===== config.mk =====
export PLATFORM = ihp-sg13g2
export DESIGN_NAME = demux_route
export DESIGN_NICKNAME = d
export VERILOG_FILES = /design/src/rtl/demux_route.sv
export SDC_FILE = /design/constraint.sdc
export NUM_CORES = 1
export LEC_CHECK = 0
export BUFFER_PORTS_ARGS = -buffer_cell sg13g2_buf_2
export CAP_MARGIN = 25
export CORE_MARGIN = 22
export CORE_UTILIZATION = 60
export DETAILED_ROUTE_END_ITERATION = 8
export PLACE_DENSITY = 0.86
export SYNTH_ARGS = -nofsm -noshare
export SYNTH_HDL_FRONTEND = slang
export SYNTH_SLANG_ARGS = --single-unit

===== constraint.sdc =====
create_clock -name clk -period 2.45 [get_ports clk]
set_input_delay 0.49 -clock clk [delete_from_list [all_inputs] [get_ports clk]]
set_output_delay 0.49 -clock clk [all_outputs]
set_load 0.02 [all_outputs]

===== src/rtl/demux_route.sv =====
// -----------------------------------------------------------------------------
// demux_route
//
// Purpose:
//   1-to-2 routing demultiplexer. A single source stream is steered word by
//   word to destination 0 or destination 1 according to in_sel. Each
//   destination owns a small FIFO, so a stalled consumer only back-pressures
//   words aimed at it and never blocks words already queued for the other.
//
// Parameters:
//   WIDTH  data word width in bits
//   DEPTH  entries per destination FIFO (power of two, >= 2)
//
// Ports:
//   clk         rising-edge clock
//   rst_n       asynchronous active-low reset (clears FIFOs and storage)
//   in_valid    source word present
//   in_data     source word
//   in_sel      destination select: 0 -> out0, 1 -> out1
//   in_ready    word accepted this cycle if in_valid is also high
//   out0_valid  FIFO0 non-empty
//   out0_data   FIFO0 head word
//   out0_ready  consumer 0 takes the head this cycle
//   out1_valid  FIFO1 non-empty
//   out1_data   FIFO1 head word
//   out1_ready  consumer 1 takes the head this cycle
//   cnt0, cnt1  (only with DEMUX_ROUTE_CNT_EN) words accepted per FIFO,
//               wrapping 32-bit counters
//
// Optional feature macro: DEMUX_ROUTE_CNT_EN
//   Defined   -> adds cnt0/cnt1 acceptance counters.
//   Undefined -> ports and counter logic are absent.
// -----------------------------------------------------------------------------
module demux_route #(
  parameter int WIDTH = 32,
  parameter int DEPTH = 2
) (
  input  logic             clk,
  input  logic             rst_n,
  input  logic             in_valid,
  input  logic [WIDTH-1:0] in_data,
  input  logic             in_sel,
  output logic             in_ready,
  output logic             out0_valid,
  output logic [WIDTH-1:0] out0_data,
  input  logic             out0_ready,
  output logic             out1_valid,
  output logic [WIDTH-1:0] out1_data,
  input  logic             out1_ready
`ifdef DEMUX_ROUTE_CNT_EN
  ,
  output logic [31:0]      cnt0,
  output logic [31:0]      cnt1
`endif
);

  // Pointer width; a power-of-two DEPTH lets pointers wrap naturally.
  localparam int AW = (DEPTH > 1) ? $clog2(DEPTH) : 1;
  // Count must hold the value DEPTH itself, hence one extra bit.
  localparam int CW = $clog2(DEPTH) + 1;

  logic [1:0]       w_full;
  logic [1:0]       w_empty;
  logic [1:0]       w_push;
  logic [1:0]       w_pop;
  logic [1:0]       w_out_ready;
  logic [WIDTH-1:0] w_head [2];
  logic             w_sel_full;

  assign w_out_ready = {out1_ready, out0_ready};

  // Readiness only looks at the selected FIFO's fullness: a full FIFO refuses
  // a push even when it is popping in the same cycle (no pass-through), which
  // keeps in_ready free of any combinational path from outN_ready. Gating with
  // rst_n holds in_ready low for the whole reset interval.
  assign w_sel_full = in_sel ? w_full[1] : w_full[0];
  assign in_ready   = rst_n & ~w_sel_full;

  // A push only targets the selected destination.
  assign w_push[0] = in_valid & in_ready & ~in_sel;
  assign w_push[1] = in_valid & in_ready &  in_sel;

  genvar gi;
  generate
    for (gi = 0; gi < 2; gi++) begin : g_fifo
      logic [WIDTH-1:0] r_mem [DEPTH];
      logic [AW-1:0]    r_wr_ptr;
      logic [AW-1:0]    r_rd_ptr;
      logic [CW-1:0]    r_count;

      // A ready consumer facing an empty FIFO is simply ignored.
      assign w_pop[gi]   = ~w_empty[gi] & w_out_ready[gi];
      assign w_full[gi]  = (r_count == CW'(DEPTH));
      assign w_empty[gi] = (r_count == '0);
      // Head is read straight from storage: a word written at edge k shows up
      // after edge k, with no same-cycle bypass from in_data.
      assign w_head[gi]  = r_mem[r_rd_ptr];

      // Storage is cleared along with the pointers so the data outputs read
      // zero during and right after reset rather than stale words.
      always_ff @(posedge clk or negedge rst_n) begin
        if (!rst_n) begin
          for (int i = 0; i < DEPTH; i++) begin
            r_mem[i] <= '0;
          end
        end else if (w_push[gi]) begin
          r_mem[r_wr_ptr] <= in_data;
        end
      end

      always_ff @(posedge clk or negedge rst_n) begin
        if (!rst_n) begin
          r_wr_ptr <= '0;
          r_rd_ptr <= '0;
          r_count  <= '0;
        end else begin
          if (w_push[gi]) begin
            r_wr_ptr <= r_wr_ptr + AW'(1);
          end
          if (w_pop[gi]) begin
            r_rd_ptr <= r_rd_ptr + AW'(1);
          end
          // Simultaneous push and pop leaves the occupancy unchanged.
          case ({w_push[gi], w_pop[gi]})
            2'b10:   r_count <= r_count + CW'(1);
            2'b01:   r_count <= r_count - CW'(1);
            default: r_count <= r_count;
          endcase
        end
      end

`ifdef DEMUX_ROUTE_CNT_EN
      logic [31:0] r_cnt;

      // Counts accepted words; wraps from all-ones to zero by plain overflow.
      always_ff @(posedge clk or negedge rst_n) begin
        if (!rst_n) begin
          r_cnt <= '0;
        end else if (w_push[gi]) begin
          r_cnt <= r_cnt + 32'd1;
        end
      end
`endif
    end
  endgenerate

  assign out0_valid = ~w_empty[0];
  assign out0_data  = w_head[0];
  assign out1_valid = ~w_empty[1];
  assign out1_data  = w_head[1];

`ifdef DEMUX_ROUTE_CNT_EN
  assign cnt0 = g_fifo[0].r_cnt;
  assign cnt1 = g_fifo[1].r_cnt;
`endif

endmodule

==> flow_summary.ini, run 1 <==
[floorplanning]
initial_core_util_pct = 61.6
tapcell.inserted = 0
chipHeight_um = 179
rows = 35
core_area_mm2 = 0.0178
die_area_mm2 = 0.0322
die_width_um = 179
io_pins = 105

[sta]
fin_ws_ns = 0.458
slew_violations = 0
rsz0062_at_grt = no
drv_fanout = 1
hold_viol = 0
setup_viol = 0
tightest_slew_ns = 0.447
tns_ns = 0
relSlewSlack_pct = 82.2
fmax_mhz = 502
period_share_pct = 81.3
finalClockSkew_ns = 0.00802
finalCriticalPeriod_ns = 1.99

[setup_path]
critPathLaunchType = flip-flop
worst-setup-path-type = reg2out
end_kind = output pin
r2r_start = g_fifo[1].r_count[1]
crit_required_ns = 1.96
crit_arrival_ns = 1.50
crit_path_start = g_fifo[0].r_rd_ptr
crit_fanout = 7

[power_and_ir_drop]
p_comb_share_pct = 28.1
p_seq_share_pct = 53.4
power.internal_w = 0.00657
power.leakage_nw = 420
swShare_pct = 24.0
p_per_area_mw_per_mm2 = 670
pwr-share-clk_pct = 18.6
ir_drop_uv = 7250
power_switching_w = 0.00207

[clocking]
clk_pin_slew_ns = 0.04
cts_root_buffer = buf_4
cts_setup_buffers = 0
cts.htree.levels = 5
cts_buffers = 49
clock_sink_count = 136
cts_hold_buffers = 0
clk_latency_ns = 0.43
cts_resized = 0
clock_path_buffers = 3
cts_tree = done

[global_routing]
grt.overflow.total = 0
grt_max_degree = 17
grt_pass1_wl_mm = 30.1
grt_pass1_vias = 4204
grt_antenna_before_repair = 0
gr-usage-all-layers_pct = 8.43

[routing]
via_count = 3686
drt_iter0_drc = 142
routed_wl_mm = 19.9
wl_per_cell_um = 34.0
drt_drc_violations_left = 0
postRouteAntennaNets = 0
drt_first_pass_iters = 4
vias_per_cell = 6.29

[finish]
drive_gt1_share_pct = 29.4
num-fill-cells = 688
antenna_cells = 0
nets = 618
area_growth_syn_to_layout_pct = 17.3
seqCellArea_mm2 = 0.00666
final_common_cell = mux2_1
postLayoutCoreUtil_pct = 72.2
final_cell_mix = 190 x mux2_1, 136 x dfrbpq_1, 112 x buf_2, 41 x buf_1, 35 x buf_4
multiInputGateArea_mm2 = 0.00394

[placement]
dp.final_hpwl_mm = 14.7
place_congestion = 0.530
dp_worst_setup_slack_ns = 0.563
port-buffer-count = 104

[logic_synthesis]
syn-num-nets = 437
seq_area_frac_synth_pct = 60.6
ys_ff_latch = 136
ys_warn_count = 1
synth_cells = 399
syn_area_mm2 = 0.0110
synth_cell_types = 26
synthFlopType = dfrbpq_1
syn_area_per_cell_um2 = 27.5

[outcome]
status = complete, but fails checks
violations = fanout limit

[flow_run]
maxCapViolCount = 0

[min_path]
min_path_type = in2reg
hp-start = in_data[16]
## cells in the mapped netlist, types with 3 or more instances
cell	n	area share (%)
and2_1	3	0.25
buf_1	9	0.59
buf_2	6	0.50
buf_8	10	2.1
dfrbpq_1	136	61
mux2_1	190	31
mux2_2	4	0.73
nand2_1	3	0.20
nand2b_1	4	0.33
nand3_1	3	0.25
nand3b_1	3	0.35
nor2b_1	3	0.25
o21ai_1	6	0.50
## cells by family (layout without fill, tap and decap cells)
logic type,count (synthesis),in the layout,synth area share (%)
flip-flops,136,136,60.6
XOR/XNOR,2,2,0.264
multiplexers,194,194,32.1
AND/OR/NAND/NOR,30,30,2.76
AO/OA/AOI/OAI,9,9,0.775
buffers and inverters,28,215,3.47
## final timing paths
check | end | slack, ns | depth (start not counted)
worst max register to register | g_fifo[1].r_mem[41] | 1.10 | 5
max in group asynchronous | g_fifo[0].r_mem[7] | 0.98 | 6
worst min register to register | g_fifo[1].r_mem[14] | 0.32 | 1
min in group asynchronous | g_fifo[1].r_wr_ptr | 0.29 | 1
worst max-delay path | out0_data[19] | 0.46 | 4
worst min-delay path | g_fifo[1].r_mem[48] | 0.28 | 2
## routing by layer
layer | GRT usage (%) | wire length, um | up-vias
Metal4 | 0.158 | 168 | 0
Metal3 | 13.1 | 8860 | 26
Metal5 | 0 | 0 | -
Metal2 | 21.4 | 10900 | 1751
Metal1 | - | - | 1909
## power by group through the flow
stage                     combinational, W  clock [W]  sequential (W)
after detailed placement           0.00244          0         0.00463
final                              0.00242    0.00160         0.00461
after CTS                          0.00247    0.00161         0.00461
after global routing               0.00259    0.00172         0.00468
after global placement             0.00241          0         0.00460
after floorplan                    0.00168          0         0.00449
## critical path, cell delays in order, from the launching register on
cell	delay [ns]
dfrbpq_1	0.27
buf_1	0.23
buf_1	0.25
mux2_1	0.22
buf_2	0.11
## registers in the layout, summed over array words and instances, names as in the netlist
| signal | count |
|---|---|
| g_fifo.r_wr_ptr | 2 |
| g_fifo.r_mem | 128 |
| g_fifo.r_rd_ptr | 2 |
| g_fifo.r_count | 4 |
## metrics by stage
step	hold WS, ns	cell area, um2	cells	power (W)
after detailed placement	0.307	12000	529	0.00708
after global routing	0.246	12900	586	0.00899
after CTS	0.265	12900	586	0.00870
after global placement	0.307	12000	529	0.00701
final	0.279	12900	586	0.00863
after floorplan	0.288	11000	399	0.00616
## final cells by class
| type | count | area share (%) |
|---|---|---|
| clock inverter | 8 | 0.338 |
| multi-input combinational | 235 | 30.6 |
| inverter | 2 | 0.0845 |
| clock buffer | 49 | 6.65 |
| sequential | 136 | 51.7 |
| timing repair buffer | 156 | 10.6 |
Note: power is estimated with default switching activity, not from simulation.
==> inputs of run 2 (changes only) <==
- ABC_AREA: unset -> 1
- CORE_UTILIZATION: 60 -> 56
- PLACE_DENSITY: 0.86 -> 0.8
- clock period: 2.45 -> 1.97 ns (I/O delays scaled with it)
==> run 2 against run 1 <==
The run still ends with fanout limit unresolved. Hold slack lost 0.023 ns. Utilization fell by 3.6 points. First-iteration DRC count rose by 28%. Count of clock-buffer cells in the layout unchanged. Global-route usage up 0.10 points. Die area is 7.7% higher. Setup slack got worse by 0.27 ns. Critical path type unchanged.
==> flow_summary.ini, run 2 <==
[global_routing]
grt_pass1_vias = 4897
grt_max_degree = 17
grt_antenna_before_repair = 0
grt.overflow.total = 0
grt_pass1_wl_mm = 33.3
gr-usage-all-layers_pct = 8.53

[finish]
area_growth_syn_to_layout_pct = 20.3
drive_gt1_share_pct = 22.8
num-fill-cells = 905
seqCellArea_mm2 = 0.00666
largestRegisters = g_fifo.r_mem: 128 flops, g_fifo.r_count: 4 flops
final_common_cell = dfrbpq_1
top_register = g_fifo.r_mem
largest_reg_flops = 128
multiInputGateArea_mm2 = 0.00364
nets = 800
final_cell_mix = 136 x dfrbpq_1, 110 x buf_2, 71 x buf_1, 66 x nor2_1
postLayoutCoreUtil_pct = 68.6
antenna_cells = 0

[routing]
drt_drc_violations_left = 0
wl_per_cell_um = 27.9
via_count = 4595
postRouteAntennaNets = 0
routed-wl-metal3_mm = 9.13
dr_wl_metal4_um = 433
drt_first_pass_iters = 4
routed_wl_mm = 21.4
drt_iter0_drc = 182
drt-metal2-wl_mm = 11.9
vias_per_cell = 5.98

[setup_path]
end_kind = output pin
crit_arrival_ns = 1.39
slowest_delay_ns = 0.31
worst-setup-path-type = reg2out
slowest_stage = dfrbpq_1
crit_chain = buf_2, buf_2, mux2_1, buf_2
crit_required_ns = 1.58
critical-path-top-delay-family = buffers and inverters
cp_num_buf_inv = 3
critPathLaunchType = flip-flop
critPathMostFrequentCell = buf_2
regToRegSetupSlack_ns = 0.55
crit_fanout = 8

[logic_synthesis]
synthFlopType = dfrbpq_1
synth_common_cells = 136 x dfrbpq_1, 66 x nor2_1, 65 x nand2_1, 65 x o21ai_1
synth_most_common_cell = dfrbpq_1
yosys-top-cells-area = dfrbpq_1 59%, mux2_1 10%, o21ai_1 5.2%
synth_top_cell_by_area = dfrbpq_1
synth_top_area_share_pct = 58.9
syn-num-nets = 606
seq_area_frac_synth_pct = 58.9
ys_ff_latch = 136
synth_cells = 568
ys_warn_count = 1
syn_area_mm2 = 0.0113
syn_area_per_cell_um2 = 19.9
synth_cell_types = 23

[power_and_ir_drop]
power.internal_w = 0.00958
power_switching_w = 0.00331
power.leakage_nw = 496
power_w = 0.0129
ir_drop_uv = 13100
swShare_pct = 25.7
p_comb_share_pct = 26.5
pwr-share-clk_pct = 26.4
p_seq_share_pct = 47.1
p_per_area_mw_per_mm2 = 948

[sta]
period_share_pct = 90.7
finalCriticalPeriod_ns = 1.79
drv_fanout = 1
rsz0062_at_grt = no
tightest_slew_ns = 0.263
timing.hold.ws_ns = 0.256
finalClockSkew_ns = 0.00493
relSlewSlack_pct = 89.5
fmax_mhz = 560
tns_ns = 0
hold_viol = 0
setup_viol = 0
slew_violations = 0

[floorplanning]
core_area_mm2 = 0.0198
io_pins = 105
die_width_um = 186
initial_core_util_pct = 57.1
tapcell.inserted = 0
chipHeight_um = 186
die_area_mm2 = 0.0346
rows = 37

[clocking]
cts_root_buffer = buf_8
clk_pin_slew_ns = 0.02
clk_latency_ns = 0.36
cts_setup_buffers = 0
cts_hold_buffers = 0
cts.htree.levels = 5
cts_buffers = 49
cts_tree = done
clock_sink_count = 136
clock_path_buffers = 3

[flow_run]
maxCapViolCount = 0

[placement]
port-buffer-count = 104
dp.final_hpwl_mm = 16.2
place_congestion = 0.522

[outcome]
violations = fanout limit
status = complete, but fails checks

[min_path]
min_path_type = in2reg
-- run 2: cell count changes after synthesis, moves of 33 or more --
cell     before  now
o21ai_1       6   65
mux2_1      190   64
nand2_1       3   65
inv_1         2   35
nor2_1        1   66
a21oi_1       1   64
-- run 2: repair_timing --
item	in CTS	in global routing
gates resized for setup	0	1
endpoints found under the setup margin	0	3
hold endpoints to repair	0	0
-- run 2: metal layers --
layer	vias to the layer above	GRT usage (%)	share of wire, %
Metal2	2123	21.8	55
Metal1	2392	-	-
Metal5	-	0	0
Metal4	0	0.239	2.0
Metal3	80	13.1	43
-- run 2: cells by family after synthesis --
kind of cell	share of synthesized area, %
AND/OR/NAND/NOR	10.4
flip-flops	58.9
AO/OA/AOI/OAI	10.4
buffers and inverters	8.84
multiplexers	10.3
XOR/XNOR	1.16
-- run 2: stage by stage --
step | cells | area, um2 | setup slack [ns]
after floorplan | 568 | 11300 | 0.638
after global placement | 711 | 12000 | 0.383
after detailed placement | 711 | 12000 | 0.325
after CTS | 768 | 13600 | 0.0502
after global routing | 768 | 13600 | 0.0841
final | 768 | 13600 | 0.184
-- run 2: path summary, 6_finish.rpt --
path / from / cells after the start / endpoint
worst max-delay path: g_fifo[0].r_rd_ptr / 4 / out0_data[27]
worst min-delay path: in_data[28] / 3 / g_fifo[0].r_mem[60]
worst max register to register: g_fifo[0].r_count[0] / 10 / g_fifo[1].r_mem[6]
worst min register to register: g_fifo[1].r_mem[44] / 2 / g_fifo[1].r_mem[44]
max in group asynchronous: rst_n / 5 / g_fifo[0].r_mem[25]
min in group asynchronous: rst_n / 2 / g_fifo[1].r_mem[11]
-- run 2: layout make-up --
type,count,share of cell area (%)
clock buffers,49,11.1
clock inverters,8,0.320
inverters,39,1.69
multi-input cells,355,26.8
flip-flops and latches,136,49.0
repair buffers,181,11.1
-- run 2: worst min-delay path: cells and delay by family --
kind | cells | cell delay, ns
buf+inv | 2 | 0.13
compound gates | 1 | 0.07
-- run 2: power by group through the flow --
stage	Combinational, W	Sequential (W)	Clock [W]
5_1_grt	0.00375	0.00617	0.00357
3_5_place_dp	0.00345	0.00609	0
4_1_cts	0.00349	0.00608	0.00342
6_report	0.00342	0.00607	0.00340
2_1_floorplan	0.00235	0.00589	0
3_3_place_gp	0.00336	0.00603	0
==> inputs of run 3 (changes only) <==
- CORE_UTILIZATION: 56 -> 61
- PLACE_DENSITY: 0.8 -> 0.87
- RECOVER_POWER: unset -> 100
- clock period: 1.97 -> 2.1 ns (I/O delays scaled with it)
==> run 3 against run 2 <==
The run still ends with fanout limit unresolved. Combinational power down 11%. Power down 18%. Wire length up 0.49%. Final cell count down 0.26%. Via count up 1.8%. Die area down 6.3%. Clock skew up 0.0050 ns. Global-route usage up 0.46 points. Utilization up 2.5 points. Critical path type unchanged. Largest cell class unchanged.
==> flow_summary.ini, run 3 (same netlist as run 2, synthesis figures left out) <==
[outcome]
status = complete, but fails checks
violations = fanout limit

[sta]
finalCriticalPeriod_ns = 1.91
drv_fanout = 1
rsz0062_at_grt = no
setup_viol = 0
fin_ws_ns = 0.190
period_share_pct = 90.9
slew_violations = 0
relSlewSlack_pct = 86.0
tightest_slew_ns = 0.350
hold_viol = 0
fmax_mhz = 524
finalClockSkew_ns = 0.00997
tns_ns = 0

[clocking]
cts_setup_buffers = 0
clock_sink_count = 136
cts.htree.levels = 5
cts_buffers = 49
cts_resized = 0
cts_tree = done
cts_hold_buffers = 0
cts_root_buffer = buf_4
clk_pin_slew_ns = 0.04
clock_path_buffers = 3
clk_latency_ns = 0.42

[setup_path]
worst-setup-path-type = reg2out
end_kind = output pin
crit_arrival_ns = 1.49
critPathLaunchType = flip-flop
crit_required_ns = 1.68
crit_fanout = 8

[routing]
routed_wl_mm = 21.5
drt_drc_violations_left = 0
postRouteAntennaNets = 0
vias_per_cell = 6.11
drt_iter0_drc = 206
via_count = 4678
drt_first_pass_iters = 4
wl_per_cell_um = 28.1

[finish]
top_register = g_fifo.r_mem
largestRegisters = g_fifo.r_mem: 128 flops, g_fifo.r_count: 4 flops
antenna_cells = 0
area_growth_syn_to_layout_pct = 13.2
final_common_cell = buf_1
stdcell_count = 766
final_cell_mix = 137 x buf_1, 136 x dfrbpq_1, 67 x nand2_1, 66 x nor2_1, 65 x o21ai_1
num-fill-cells = 835
drive_gt1_share_pct = 13.3
largest_reg_flops = 128
nets = 798

[global_routing]
grt.overflow.total = 0
top_usage_layer = Metal2
use_metal2_pct = 23.6
grt_max_degree = 17
grt_antenna_before_repair = 0
gr-usage-all-layers_pct = 8.99
grt_pass1_vias = 4972
use_metal3_pct = 13.5
metal4_usage_pct = 0.0548
grt_pass1_wl_mm = 34.0

[floorplanning]
die_width_um = 180
rows = 35
initial_core_util_pct = 62.9
tapcell.inserted = 0
chipHeight_um = 180
io_pins = 105
die_area_mm2 = 0.0324
core_area_mm2 = 0.0180

[power_and_ir_drop]
p_per_area_mw_per_mm2 = 827
ir_drop_uv = 6970
power.leakage_nw = 403

[flow_run]
maxCapViolCount = 0

[placement]
placed_cells = 709
place_congestion = 0.540
dp.final_hpwl_mm = 16.3
dp_worst_setup_slack_ns = 0.360
port-buffer-count = 104

[min_path]
min_path_type = in2reg
## run 3: changes by cell type in the layout (fill, tap and decap cells not counted), sizes merged
cell  before  now
buf      230  228
## run 3: critical path: stages (launching register included)
cell      delay (ns)
dfrbpq_1        0.25
buf_2           0.20
buf_1           0.27
mux2_1          0.22
buf_1           0.13
## run 3: metrics by stage
stage / cell area (um2) / hold slack [ns] / utilization (%) / power (W)
after global routing: 12800 / 0.190 / 71.2 / 0.0111
after floorplan: 11300 / 0.266 / - / 0.00773
final: 12800 / 0.218 / 71.2 / 0.0106
after CTS: 13000 / 0.194 / 72.1 / 0.0109
after detailed placement: 12100 / 0.281 / 67.1 / 0.00897
after global placement: 12100 / 0.277 / 67.1 / 0.00878
## run 3: per-layer routing
metal | share of wire (%) | routed length, um
Metal3 | 43 | 9230
Metal4 | 3.5 | 748
Metal5 | 0 | 0
Metal2 | 54 | 11600
## run 3: final timing paths
| check | endpoint | from | cells after the start | slack (ns) |
|---|---|---|---|---|
| worst min register to register | g_fifo[1].r_mem[32] | g_fifo[1].r_mem[32] | 2 | 0.29 |
| worst max register to register | g_fifo[1].r_mem[36] | g_fifo[0].r_count[0] | 9 | 0.48 |
| worst min-delay path | g_fifo[0].r_mem[39] | in_data[7] | 3 | 0.22 |
| max in group asynchronous | g_fifo[1].r_mem[33] | rst_n | 6 | 0.83 |
| worst max-delay path | out1_data[7] | g_fifo[1].r_rd_ptr | 4 | 0.19 |
| min in group asynchronous | g_fifo[0].r_count[0] | rst_n | 1 | 0.30 |
## run 3: final cells by class
class / instances / area, um2 / share of cell area [%]
Sequential cell: 136 / 6660 / 52.1
Clock inverter: 8 / 43.5 / 0.340
Inverter: 39 / 225 / 1.76
Timing Repair Buffer: 179 / 1380 / 10.8
Multi-Input combinational cell: 355 / 3630 / 28.3
Clock buffer: 49 / 856 / 6.69
## run 3: report_power, final
group          internal, W  total [W]  switching [W]
clock network      0.00114    0.00187       0.000728
logic              0.00133    0.00305        0.00171
registers          0.00520    0.00567       0.000468
